<file path="src/rtl/alu_writeback_stage.sv">
// ALU writeback stage: 2-entry skid buffer feeding the register file, plus NZCV.
// Optional sticky overflow output enabled by defining ALU_WB_STICKY_OVF_EN.
module alu_writeback_stage #(
   parameter int WIDTH      = 8,
   parameter int REG_ADDR_W = 3
) (
   input  logic                  clk,
   input  logic                  rst,
   input  logic                  in_valid,
   output logic                  in_ready,
   input  logic [WIDTH-1:0]      in_result,
   input  logic                  in_c_out,
   input  logic                  in_negative,
   input  logic                  in_overflow,
   input  logic [REG_ADDR_W-1:0] in_dest,
   input  logic                  in_flag_we,
   output logic                  out_valid,
   input  logic                  out_ready,
   output logic [WIDTH-1:0]      out_result,
   output logic [REG_ADDR_W-1:0] out_dest,
   output logic [3:0]            flags,
`ifdef ALU_WB_STICKY_OVF_EN
   output logic                  sticky_v,
`endif
   input  logic                  clr_sticky
);

   localparam logic [1:0] S_EMPTY = 2'd0;
   localparam logic [1:0] S_ONE   = 2'd1;
   localparam logic [1:0] S_TWO   = 2'd2;

   logic [1:0]            state_q, state_d;
   logic [WIDTH-1:0]      main_res_q, main_res_d;
   logic [REG_ADDR_W-1:0] main_dest_q, main_dest_d;
   logic [WIDTH-1:0]      skid_res_q, skid_res_d;
   logic [REG_ADDR_W-1:0] skid_dest_q, skid_dest_d;
   logic [3:0]            flags_q, flags_d;
   logic                  accept;
   logic                  xfer;

   assign in_ready   = (state_q != S_TWO);
   assign out_valid  = (state_q == S_ONE) || (state_q == S_TWO);
   assign out_result = main_res_q;
   assign out_dest   = main_dest_q;
   assign flags      = flags_q;
   assign accept     = in_valid && in_ready;
   assign xfer       = out_valid && out_ready;

   always_comb begin
      state_d     = state_q;
      main_res_d  = main_res_q;
      main_dest_d = main_dest_q;
      skid_res_d  = skid_res_q;
      skid_dest_d = skid_dest_q;
      unique case (state_q)
         S_EMPTY: begin
            if (accept) begin
               main_res_d  = in_result;
               main_dest_d = in_dest;
               state_d     = S_ONE;
            end
         end
         S_ONE: begin
            if (accept && xfer) begin
               main_res_d  = in_result;
               main_dest_d = in_dest;
            end else if (accept) begin
               skid_res_d  = in_result;
               skid_dest_d = in_dest;
               state_d     = S_TWO;
            end else if (xfer) begin
               state_d = S_EMPTY;
            end
         end
         S_TWO: begin
            if (xfer) begin
               main_res_d  = skid_res_q;
               main_dest_d = skid_dest_q;
               state_d     = S_ONE;
            end
         end
         default: state_d = S_EMPTY;
      endcase
   end

   // Flags follow acceptance order, regardless of downstream stall.
   always_comb begin
      flags_d = flags_q;
      if (accept && in_flag_we)
         flags_d = {in_negative, (in_result == '0), in_c_out, in_overflow};
   end

   always_ff @(posedge clk) begin
      if (rst) begin
         state_q     <= S_EMPTY;
         main_res_q  <= '0;
         main_dest_q <= '0;
         skid_res_q  <= '0;
         skid_dest_q <= '0;
         flags_q     <= 4'b0000;
      end else begin
         state_q     <= state_d;
         main_res_q  <= main_res_d;
         main_dest_q <= main_dest_d;
         skid_res_q  <= skid_res_d;
         skid_dest_q <= skid_dest_d;
         flags_q     <= flags_d;
      end
   end

`ifdef ALU_WB_STICKY_OVF_EN
   logic sticky_q, sticky_d;

   // A setting accept wins over a simultaneous clear.
   always_comb begin
      sticky_d = sticky_q;
      if (clr_sticky)
         sticky_d = 1'b0;
      if (accept && in_flag_we && in_overflow)
         sticky_d = 1'b1;
   end

   always_ff @(posedge clk) begin
      if (rst) sticky_q <= 1'b0;
      else     sticky_q <= sticky_d;
   end

   assign sticky_v = sticky_q;
`else
   logic unused_clr_sticky;
   assign unused_clr_sticky = clr_sticky;
`endif

endmodule

</file>
<file path="config.mk">
export PLATFORM = asap7
export DESIGN_NAME = alu_writeback_stage
export DESIGN_NICKNAME = d
export VERILOG_FILES = /design/src/rtl/alu_writeback_stage.sv
export SDC_FILE = /design/constraint.sdc
export NUM_CORES = 1
export LEC_CHECK = 0
export ABC_CLOCK_PERIOD_IN_PS = 230
export BUFFER_PORTS_ARGS = -buffer_cell BUFx2_ASAP7_75t_R
export CAP_MARGIN = 15
export CELL_PAD_IN_SITES_DETAIL_PLACEMENT = 2
export CELL_PAD_IN_SITES_GLOBAL_PLACEMENT = 2
export CORE_ASPECT_RATIO = 1.75
export CORE_MARGIN = 1
export CORE_UTILIZATION = 30
export CORNER = TC
export DETAILED_ROUTE_END_ITERATION = 12
export PLACE_DENSITY = 0.81
export REMOVE_ABC_BUFFERS = 1
export SLEW_MARGIN = 20
export SYNTH_ARGS = -nofsm -noshare
export SYNTH_HDL_FRONTEND = slang
export SYNTH_SLANG_ARGS = --single-unit
export TNS_END_PERCENT = 100
</file>
<file path="constraint.sdc">
# times in ps, capacitances in fF
create_clock -name clk -period 230 [get_ports clk]
set_clock_uncertainty 5 [all_clocks]
set_input_delay 34.5 -clock clk [delete_from_list [all_inputs] [get_ports clk]]
set_output_delay 34.5 -clock clk [all_outputs]
set_load 1 [all_outputs]
</file>
Word level (Yosys, flattened, before mapping)
Index checks and enable logic that the tools add are counted.
W data, S select, Z words.
- bits of input ports: 20
- flip-flop bits (word level): 28
- output and inout bits: 17
- reduce and logical (&&, ||, !) cells: 11
- equality and inequality tests: 8
- multiplexer cells: 14
- bitwise logic cells: 1
- operator list (operator ; count):
    $mux W8 ; 3
    $pmux W8 S3 ; 1
    $mux W2 ; 5
    $mux W3 ; 3
    $pmux W3 S3 ; 1
    $logic_not A8 Y1 ; 1
    $ne A2 B2 Y1 const B ; 4
    $reduce_and A4 Y1 ; 2
    $pmux W2 S3 ; 1
    $logic_and A1 B1 Y1 ; 4
    $ne A3 B3 Y1 const B ; 1
    $reduce_and A3 Y1 ; 1
    $reduce_bool A3 Y1 ; 1
    $eq A2 B1 Y1 const B ; 1
    $eq A2 B2 Y1 const B ; 1
    $logic_not A2 Y1 ; 1
    $ne A2 B1 Y1 const B ; 1
    $logic_or A1 B1 Y1 ; 1
    $not A1 Y1 ; 1

Logic depth before layout (Yosys ltp)
Gate-level depths: netlist of the first run.
- depth after elaboration: 7
- depth in mapped cells: 6
- depth with buffers taken out: 4

Worst setup path after synthesis of the first run
OpenSTA, ideal clock, no wires.
- kind: reg-to-reg
- from: reg state_q[1]
- to: reg main_dest_q[0], in the netlist out_dest[0]
- cell stages (with the launch flop): 6
- required time: 219.3 ps
- data arrival time: 215.7 ps
- path slack: 3.6 ps
- cells stage by stage: DFFHQNx1 > OA211x2 > AO21x2 > BUFx6f > OA211x2 > OA21x2
- word-level cells in the longest chain between the ends: 6
- elaborated cells on any way between the ends: 14
- ends and longest elaborated chain (element ; RTL line ; RTL):
    start, declared ; 32 ; logic [1:0] state_q, state_d;
    start signal, assigned ; 102 ; state_q <= state_d;
    $eq A2 B1 Y1 or $eq A2 B2 Y1 (tied branches) ; 42, 55 ;
    $logic_or A1 B1 Y1 ; 42 ; assign out_valid = (state_q == S_ONE) || (state_q == S_TWO);
    $logic_and A1 B1 Y1 ; 47 ; assign xfer = out_valid && out_ready;
    $logic_and A1 B1 Y1 ; 64 ; if (accept && xfer) begin
    $ne A2 B1 Y1 (no source line) ; -- ;
    $reduce_and A4 Y1 (no source line) ; -- ;
    end signal, assigned ; 104 ; main_dest_q <= main_dest_d;
    end, declared ; 34 ; logic [REG_ADDR_W-1:0] main_dest_q, main_dest_d;
Several ways; a longest one is shown, not always the timed one.
A chain may end at the register's enable or synchronous reset.

Worst setup path after layout of the first run
- from: reg state_q[0]
- to: out out_valid
- word-level cells in the longest chain between the ends: 2
- elaborated cells on any way between the ends: 3
- ends and longest elaborated chain (element ; RTL line ; RTL):
    $eq A2 B1 Y1 or $eq A2 B2 Y1 (tied branches) ; 42 ;
    $logic_or A1 B1 Y1 * ; 42 ;
    end, declared ; 17 ; output logic out_valid,
Mark *: on every way between the ends. The rest lies on a longest branch, timed or not.

==> out/qor.csv, run 1 <==
stage;metric;value;unit
cells_and_area;antenna_cells;0;
outcome;failed_checks;negative setup slack;
route;postRouteAntennaNets;0;
floorplan;die_y;12.74;um
grt;grt_pass1_wl;784;um
sta;hold_viol;0;
pwr;pwr-share-clk;21.5;%
floorplan;io_pins;37;
pwr;vdd_drop_max;2.832;mV
route;wl_per_cell;1.673;um
cells_and_area;fin_cells;315;
pwr;powerDensity;10900;nW/um2
cells_and_area;seqCellArea;8.165;um2
synth;synthXorXnorAreaFrac;0.8118;%
worst_setup_path;startpoint_type;flip-flop;
synth;synthCells;162;
place;io_buffer_count;35;
cells_and_area;final_cell_mix;50 x BUFx2, 29 x INVx1, 28 x DFFHQNx1, 26 x OA211x2, 24 x BUFx3;
worst_setup_path;crit_arrival;215;ps
cells_and_area;post-route-cell-area;29.06;um2
worst_setup_path;slowest_stage;DFFHQNx1;
clocking;cts_buffer_depth;2;
worst_setup_path;cpMostUsedCell;BUFx3;
clocking;cts_sinks;28;
sta;setup_violations;25;
worst_setup_path;required;191;ps
cells_and_area;drive_gt1_share;58.65;%
worst_setup_path;startpoint;state_q[0];
clocking;clkTransAtPathRegs;51;ps
synth;ys_warn_count;1;
cells_and_area;finalCoreUtilization;45.22;%
route;firstDrtPassIters;2;
worst_setup_path;cpPeakStageDelay;66;ps
route;num_vias;1640;
synth;synth_comb_area_leader;compound AO/OA/AOI/OAI gates;
pwr;intPower;0.2267;mW
grt;grt_max_degree;17;
job;maxCapViolations;0;
cells_and_area;area_growth;47.08;%
floorplan;die_area;103.6;um2
sta;fin_ws;-24.68;ps
sta;fin_crit_sh;110.7;%
outcome;status;finished, violations left;
worst_setup_path;worstSetupPathType;flip-flop to primary output;
synth;synth.distinct_cells;20;
synth;syn-cell-area;19.76;um2
worst_setup_path;cp_cell_sequence;BUFx3 > BUFx6f > XOR2x2 > BUFx3;
synth;ys_seq_area_share;41.33;%
floorplan;fp.dieW;8.134;um
pwr;pwr-share-seq;51.1;%
worst_setup_path;crit_fanout;3;
grt;grt_pass1_vias;1694;
sta;maxSlewHeadroom;84.14;%
cells_and_area;multi_input_area;10.09;um2
sta;hold_ws;2.707;ps
worst_setup_path;path_delay_family;flip-flops;
worst_setup_path;cp-end-kind;primary output;
synth;yosys.area_share.simple;16.68;%
sta;period_needed;254.7;ps
clocking;cts_made_buffers;3;
pwr;p_leak;27.01;nW
sta;drv_slew;0;
pwr;p_sw_share;28.44;%
pwr;netSwitchingPower;0.09010;mW
cells_and_area;fin_nets;258;
floorplan;start_util;30.75;%
clocking;clkLatencyLatePin;55;ps
place;dp.cells;284;
place;place_area;25.46;um2
worst_setup_path;r2r-start;state_q[0];
worst_hold_path;hold_class;input pin to flip-flop;
floorplan;core;64.25;um2
synth;synth_compound_area_share;29.82;%
sta;timing.fmax;3.926;GHz
place;hpwl;351.3;um
route;drc;0;
clocking;clockRootBuffer;BUFx2;
grt;track_usage;6.057;%
route;avgViaCountPerCell;5.206;
sta;rsz0062_at_grt;true;
sta;worst_slew_pin_slew;50.76;ps
place;gp_congestion;0.5066;
worst_hold_path;hp-start;in_result[6];
synth;ys_ff_latch;28;
clocking;cts_tree;built;
grt;grt-ovfl-total;0;
route;drt-initial-drc-count;57;
synth;synth_area_per_cell;0.1220;um2
cells_and_area;final_common_cell;BUFx2;
synth;synthAdderAreaFrac;0;%
pwr;combPwrFrac;27.5;%
clocking;h-tree-depth;1;
floorplan;rows;39;
route;routed_wl;527;um
cells_and_area;fillers;459;
worst_setup_path;crit_buf_inv;3;
-- synthesized netlist by cell type (all sizes together) --
cell	number	share of area [%]
DFFHQN	28	41
AOI211	1	0.89
AND3	1	0.44
AO21	14	6.3
AND2	1	0.44
NOR2	12	5.3
OR4	1	0.52
OA21	13	6.7
OR5	1	0.59
XOR2	1	0.81
OA211	26	15
OAI21	1	0.59
NAND2	18	8.0
OR3	2	0.89
AND4	1	0.52
BUF	11	4.7
INV	30	6.6
-- final timing paths --
path	endpoint	slack [ps]	cells past startpoint
hold / removal	skid_res_q[6]	3	2
setup / recovery	out_valid	-25	4
hold reg to reg	flags[2]	53	1
setup reg to reg	skid_dest_q[0]	-23	7
-- per-stage QoR --
step	power, mW	TNS (ps)	worst slack (ps)
finish	0.3168	-322.7	-24.68
global route	0.3264	-512.0	-32.89
CTS	0.3066	-362.6	-24.53
detailed placement	0.2365	0	0.3881
global placement	0.2352	0	0.9726
floorplan	0.2080	-1087	-51.75
-- what timing repair did --
| action | in CTS | in global routing |
|---|---|---|
| hold buffers | 7 | 6 |
| setup buffers | 6 | 6 |
| pin swaps | 1 | 15 |
| gates cloned | 1 | 2 |
| setup endpoints to repair | 13 | 27 |
| hold endpoints to repair | 7 | 6 |
| gates resized for setup | 12 | 18 |
-- sequential cells by signal, indices dropped and copies added, names as in the netlist --
| signal | cells |
|---|---|
| flags | 4 |
| out_dest | 3 |
| out_result | 8 |
| skid_dest_q | 3 |
| skid_res_q | 8 |
| state_q | 2 |
-- area by class of cell --
| type | instances | area share, % |
|---|---|---|
| Tap cell | 78 | 7.827 |
| Sequential cell | 28 | 28.10 |
| Multi-Input combinational cell | 95 | 34.72 |
| Inverter | 30 | 4.666 |
| Timing Repair Buffer | 80 | 23.53 |
| Clock buffer | 4 | 1.154 |
-- power by group through the flow --
stage	clock (mW)	combinational, mW	sequential, mW
2_1_floorplan	0	0.0392	0.169
3_3_place_gp	0	0.0678	0.167
3_5_place_dp	0	0.0690	0.168
4_1_cts	0.0684	0.0774	0.161
5_1_grt	0.0724	0.0915	0.163
6_report	0.0680	0.0871	0.162
-- per-layer routing --
layer,wire [um],global-route usage [%],vias up,share of wire (%)
M5,24,3.301,0,4.6
M2,173,9.989,873,33
M7,0,0,-,0
M1,-,-,690,-
M6,0,0,0,0
M3,303,14.39,55,57
M4,26,1.513,22,4.9
-- cell families after synthesis --
group	Yosys count
XOR/XNOR	1
flip-flops	28
buffers and inverters	41
AO/OA/AOI/OAI	55
AND/OR/NAND/NOR	37
Note: power is estimated with default switching activity, not from simulation.
==> run 2: changes to the inputs <==
Settings changed: CORE_MARGIN 1 to 1.5, CORE_UTILIZATION 30 to 31, CTS_BUF_LIST from default to BUFx2_ASAP7_75t_R BUFx4_ASAP7_75t_R BUFx8_ASAP7_75t_R, PLACE_DENSITY 0.81 to default, PLACE_DENSITY_LB_ADDON from default to 0.1.
==> out/qor.csv, run 2 (synthesized netlist as in run 1, its figures left out) <==
stage;metric;value;unit;change
route;routed_wl;544;um;+3.2%
route;m2_length;200;um;+16%
floorplan;core;61.50;um2;-4.3%
place;dp.cells;283;;-0.35%
pwr;combPwrFrac;27.2;%;-0.3 points
outcome;status;finished, violations left;;
worst_hold_path;hold_class;input pin to flip-flop;;
clocking;h-tree-depth;1;;unchanged
clocking;clkLatencyLatePin;52;ps;-3 ps
sta;worst_slew_pin_slew;61.64;ps;+10.89 ps
worst_setup_path;required;191;ps;about the same
sta;fin_ws;-19.61;ps;+5.071 ps
clocking;clkTransAtPathRegs;47;ps;-3 ps
cells_and_area;fin_nets;247;;-4.3%
pwr;pwr-share-seq;53.9;%;+2.8 points
route;num_vias;1626;;-0.85%
clocking;cts_buffer_depth;2;;unchanged
clocking;cts_tree;built;;
worst_setup_path;crit_arrival;210;ps;-5 ps
grt;grt_max_degree;23;;+6
pwr;p_sw_share;28.26;%;-0.18 points
sta;fin_crit_sh;108.5;%;-2.2 points
pwr;pwr-share-clk;19.0;%;-2.5 points
clocking;cts_sinks;28;;unchanged
grt;grt_pass1_vias;1693;;-0.059%
place;io_buffer_count;35;;unchanged
pwr;netSwitchingPower;0.08465;mW;-6.0%
pwr;p_leak;25.22;nW;-6.6%
pwr;total_power;0.2995;mW;-5.5%
sta;timing.fmax;4.006;GHz;+2.0%
floorplan;start_util;32.12;%;+1.4 points
cells_and_area;drive_gt1_share;53.78;%;-4.9 points
route;avgViaCountPerCell;5.402;;+3.8%
pwr;intPower;0.2148;mW;-5.2%
route;drc;0;;unchanged
floorplan;fp.dieW;9.034;um;+11%
worst_setup_path;worstSetupPathType;flip-flop to primary output;;
cells_and_area;final_cell_mix;43 x BUFx2, 29 x INVx1, 28 x DFFHQNx1, 26 x OA211x2, 21 x BUFx3;;
outcome;failed_checks;negative setup slack;;
sta;rsz0062_at_grt;true;;
route;postRouteAntennaNets;0;;unchanged
route;wl_m4;32;um;+23%
floorplan;io_pins;37;;unchanged
pwr;vdd_drop_max;2.059;mV;-27%
route;routed-wl-m3;292;um;-3.6%
job;maxCapViolations;0;;unchanged
sta;hold_ws;2.492;ps;-0.2156 ps
cells_and_area;fillers;420;;-8.5%
sta;hold_viol;0;;unchanged
route;drt-initial-drc-count;33;;-42%
route;firstDrtPassIters;2;;unchanged
clocking;clockRootBuffer;BUFx2;;
place;dp_slack;-10.48;ps;-10.87 ps
place;hpwl;380.5;um;+8.3%
cells_and_area;final_common_cell;BUFx2;;
floorplan;rows;38;;-2.6%
worst_setup_path;crit_fanout;3;;unchanged
sta;period_needed;249.6;ps;-5.071 ps
worst_setup_path;startpoint_type;flip-flop;;
grt;grt-ovfl-total;0;;unchanged
floorplan;die_area;122.5;um2;+18%
place;gp_congestion;0.5115;;+0.97%
pwr;powerDensity;10820;nW/um2;-0.72%
sta;setup_violations;24;;-4.0%
cells_and_area;area_growth;40.07;%;
route;wl_per_cell;1.807;um;+8.0%
sta;maxSlewHeadroom;80.74;%;-3.4 points
cells_and_area;fin_cells;301;;-4.4%
cells_and_area;antenna_cells;0;;unchanged
floorplan;die_y;13.56;um;+6.5%
clocking;cts_made_buffers;3;;unchanged
grt;track_usage;5.387;%;-0.67 points
grt;grt_pass1_wl;817;um;+4.2%
worst_setup_path;cp-end-kind;primary output;;
sta;drv_slew;0;;unchanged
==> run 2: cell count changes in the layout (fill, tap and decap cells not counted), sizes merged <==
cell | before | now
BUF | 84 | 72
==> run 2: cell type report <==
type,count,area (um2),share of cell area [%]
clock buffer,3,0.2187,0.7903
sequential,28,8.165,29.50
timing repair buffer,69,5.919,21.39
inverter,30,1.327,4.795
multi-input combinational,95,9.827,35.51
tap,76,2.216,8.008
==> run 2: power groups by stage <==
stage	clock network (mW)	logic, mW	registers [mW]
floorplan	0	0.0392	0.169
global placement	0	0.0694	0.167
detailed placement	0	0.0709	0.168
CTS	0.0582	0.0794	0.161
global route	0.0611	0.0857	0.162
finish	0.0568	0.0814	0.161
==> run 2: per-layer routing <==
layer  global-route usage, %  share of wire [%]
M7                         0                  0
M5                     1.854                3.3
M4                     1.857                5.9
M6                         0                  0
M2                     10.15                 37
M3                     12.11                 54
==> run 2: repair_timing <==
| item | 4_1_cts | 5_1_grt |
|---|---|---|
| endpoints found under the setup margin | 18 | 24 |
| setup buffers | 5 | 1 |
| endpoints found under the hold margin | 3 | 2 |
| gates resized for setup | 12 | 4 |
| pin swaps | 12 | 2 |
| gates cloned | 2 | 2 |
| hold buffers | 3 | 2 |
==> run 2: final timing paths <==
path | startpoint | end | slack (ps) | cells after the start
max | state_q[1] | out_valid | -20 | 4
min | in_dest[0] | skid_dest_q[0] | 2 | 2
max reg2reg | state_q[0] | skid_res_q[5] | -18 | 7
min reg2reg | flags[2] | flags[2] | 55 | 1
==> run 2: worst max-delay path, cell delays in order (launching register included) <==
cell      delay, ps
DFFHQNx1         66
BUFx3            26
BUFx3            18
XOR2x2           31
BUFx3            16
==> run 2: stage by stage <==
step	TNS, ps	util [%]	area [um2]
finish	-319.3	45.00	27.67
CTS	-306.2	44.17	27.16
global placement	-46.85	41.63	25.60
global route	-505.6	45.00	27.67
detailed placement	-78.43	41.63	25.60
floorplan	-1087	-	18.82
==> run 3: changes to the inputs <==
Settings changed: ABC_CLOCK_PERIOD_IN_PS 230 to 214.
Clock period 230 ps to 214 ps, I/O delays scaled along.
==> out/qor.csv, run 3 (synthesized netlist as in run 1, its figures left out) <==
stage;metric;value;unit;change
outcome;status;finished, violations left;;
outcome;failed_checks;negative setup slack;;
route;drt-initial-drc-count;29;;-12%
worst_setup_path;worst-r2r-cell-count;6;;-1
clocking;h-tree-depth;1;;unchanged
clocking;cts_tree;built;;
grt;track_usage;5.808;%;+0.42 points
sta;period_needed;247.2;ps;
sta;rsz0062_at_grt;true;;
worst_setup_path;r2r_slack;-27;ps;-10 ps
sta;fin_ws;-33.19;ps;-13.58 ps
floorplan;io_pins;37;;unchanged
clocking;cts_buffer_depth;2;;unchanged
worst_setup_path;required;177;ps;-14 ps
sta;drv_slew;0;;unchanged
worst_hold_path;whs_path_depth;2;;unchanged
cells_and_area;fillers;447;;+6.4%
sta;hold_viol;0;;unchanged
cells_and_area;drive_gt1_share;58.37;%;+4.6 points
clocking;clkLatencyLatePin;52;ps;about the same
place;place_area;25.60;um2;unchanged
pwr;vdd_drop_max;2.498;mV;+21%
clocking;cts_sinks;28;;unchanged
cells_and_area;final_cell_mix;48 x BUFx2, 29 x INVx1, 28 x DFFHQNx1, 26 x OA211x2, 20 x BUFx3;;
worst_setup_path;startpoint_type;flip-flop;;
place;io_buffer_count;35;;unchanged
sta;worst_slew_pin_slew;49.54;ps;-12.10 ps
route;postRouteAntennaNets;0;;unchanged
cells_and_area;finalCoreUtilization;46.94;%;+1.9 points
sta;maxSlewHeadroom;84.52;%;+3.8 points
pwr;p_leak;26.89;nW;+6.6%
sta;setup_violations;28;;+17%
cells_and_area;post-route-cell-area;28.87;um2;+4.3%
worst_setup_path;cp-end-kind;primary output;;
route;avgViaCountPerCell;5.320;;-1.5%
sta;hold_ws;1.094;ps;-1.397 ps
job;maxCapViolations;0;;unchanged
place;gp_congestion;0.5110;;about the same
floorplan;core;61.50;um2;unchanged
grt;grt_pass1_vias;1781;;+5.2%
worst_setup_path;crit_arrival;210;ps;about the same
cells_and_area;fin_nets;254;;+2.8%
cells_and_area;final_common_cell;BUFx2;;
route;num_vias;1644;;+1.1%
cells_and_area;antenna_cells;0;;unchanged
worst_setup_path;r2r_end;out_result[1];;
cells_and_area;seqCellArea;8.165;um2;unchanged
route;drc;0;;unchanged
floorplan;start_util;32.12;%;unchanged
sta;setup-tns-final;-578.9;ps;-259.5 ps
grt;grt_max_degree;23;;unchanged
worst_hold_path;hp-start;in_result[1];;
floorplan;die_area;122.5;um2;unchanged
pwr;total_power;0.3442;mW;+15%
pwr;powerDensity;11920;nW/um2;+10%
floorplan;fp.dieW;9.034;um;unchanged
route;firstDrtPassIters;3;;+1
clocking;cts_made_buffers;3;;unchanged
cells_and_area;area_growth;46.12;%;
clocking;clkTransAtPathRegs;50;ps;+2 ps
route;wl_per_cell;1.812;um;+0.28%
grt;grt-ovfl-total;0;;unchanged
cells_and_area;multi_input_area;10.15;um2;+3.3%
worst_setup_path;r2r-start;state_q[1];;
worst_hold_path;hold-path-endpoint;skid_res_q[1];;
clocking;clockRootBuffer;BUFx2;;
route;routed_wl;560;um;+2.9%
sta;timing.fmax;4.046;GHz;
worst_setup_path;worstSetupPathType;flip-flop to primary output;;
sta;fin_crit_sh;115.5;%;
worst_hold_path;hold_class;input pin to flip-flop;;
place;hpwl;391.9;um;+3.0%
worst_setup_path;crit_fanout;4;;+1
grt;grt_pass1_wl;889;um;+8.8%
floorplan;rows;38;;unchanged
floorplan;die_y;13.56;um;unchanged
[run 3: worst max-delay path, cell delays in order (launching register included)]
cell and delay (ps):
DFFHQNx1 64, BUFx3 26, BUFx6f 18, XOR2x2 32
BUFx3 17
[run 3: worst max path at each step]
stage,start,endpoint,depth (start not counted)
floorplan,state_q[0],out_dest[0],4
global placement,state_q[1],out_result[3],5
detailed placement,state_q[1],out_result[5],5
CTS,state_q[1],out_valid,4
global route,state_q[0],out_valid,4
finish,state_q[0],out_valid,4
[run 3: timing repair]
item / CTS / global route
setup buffers: 6 / 4
pin swaps: 11 / 9
gates cloned: 2 / 0
resized for setup: 10 / 20
setup endpoints to repair: 28 / 24
hold buffers: 7 / 5
hold endpoints to repair: 7 / 5
[run 3: metrics by stage]
stage,worst slack [ps],std cells
after detailed placement,-26.18,283
after global placement,-21.03,283
after global routing,-40.99,309
after floorplan,-67.75,151
final,-33.19,309
after CTS,-33.01,302
[run 3: report_power, final]
part / total (mW) / leakage, nW / switching [mW] / internal (mW)
registers: 0.174 / 6.25 / 0.00787 / 0.166
clock network: 0.0781 / 0.443 / 0.0478 / 0.0303
logic: 0.0921 / 20.2 / 0.0394 / 0.0527
total: 0.344 / 26.9 / 0.0951 / 0.249
[run 3: cell type report]
type                            count  area share [%]
Multi-Input combinational cell     95           35.15
Clock buffer                        4           1.364
Timing Repair Buffer               76           22.88
Inverter                           30           4.646
Tap cell                           76           7.677
Sequential cell                    28           28.28
[run 3: layer usage]
metal	vias up	global-route usage [%]	wire length, um
M7	-	0	0
M6	0	0	0
M5	0	1.683	19
M4	18	1.994	33
M3	53	14.04	313
M2	891	10.05	194
M1	682	-	-
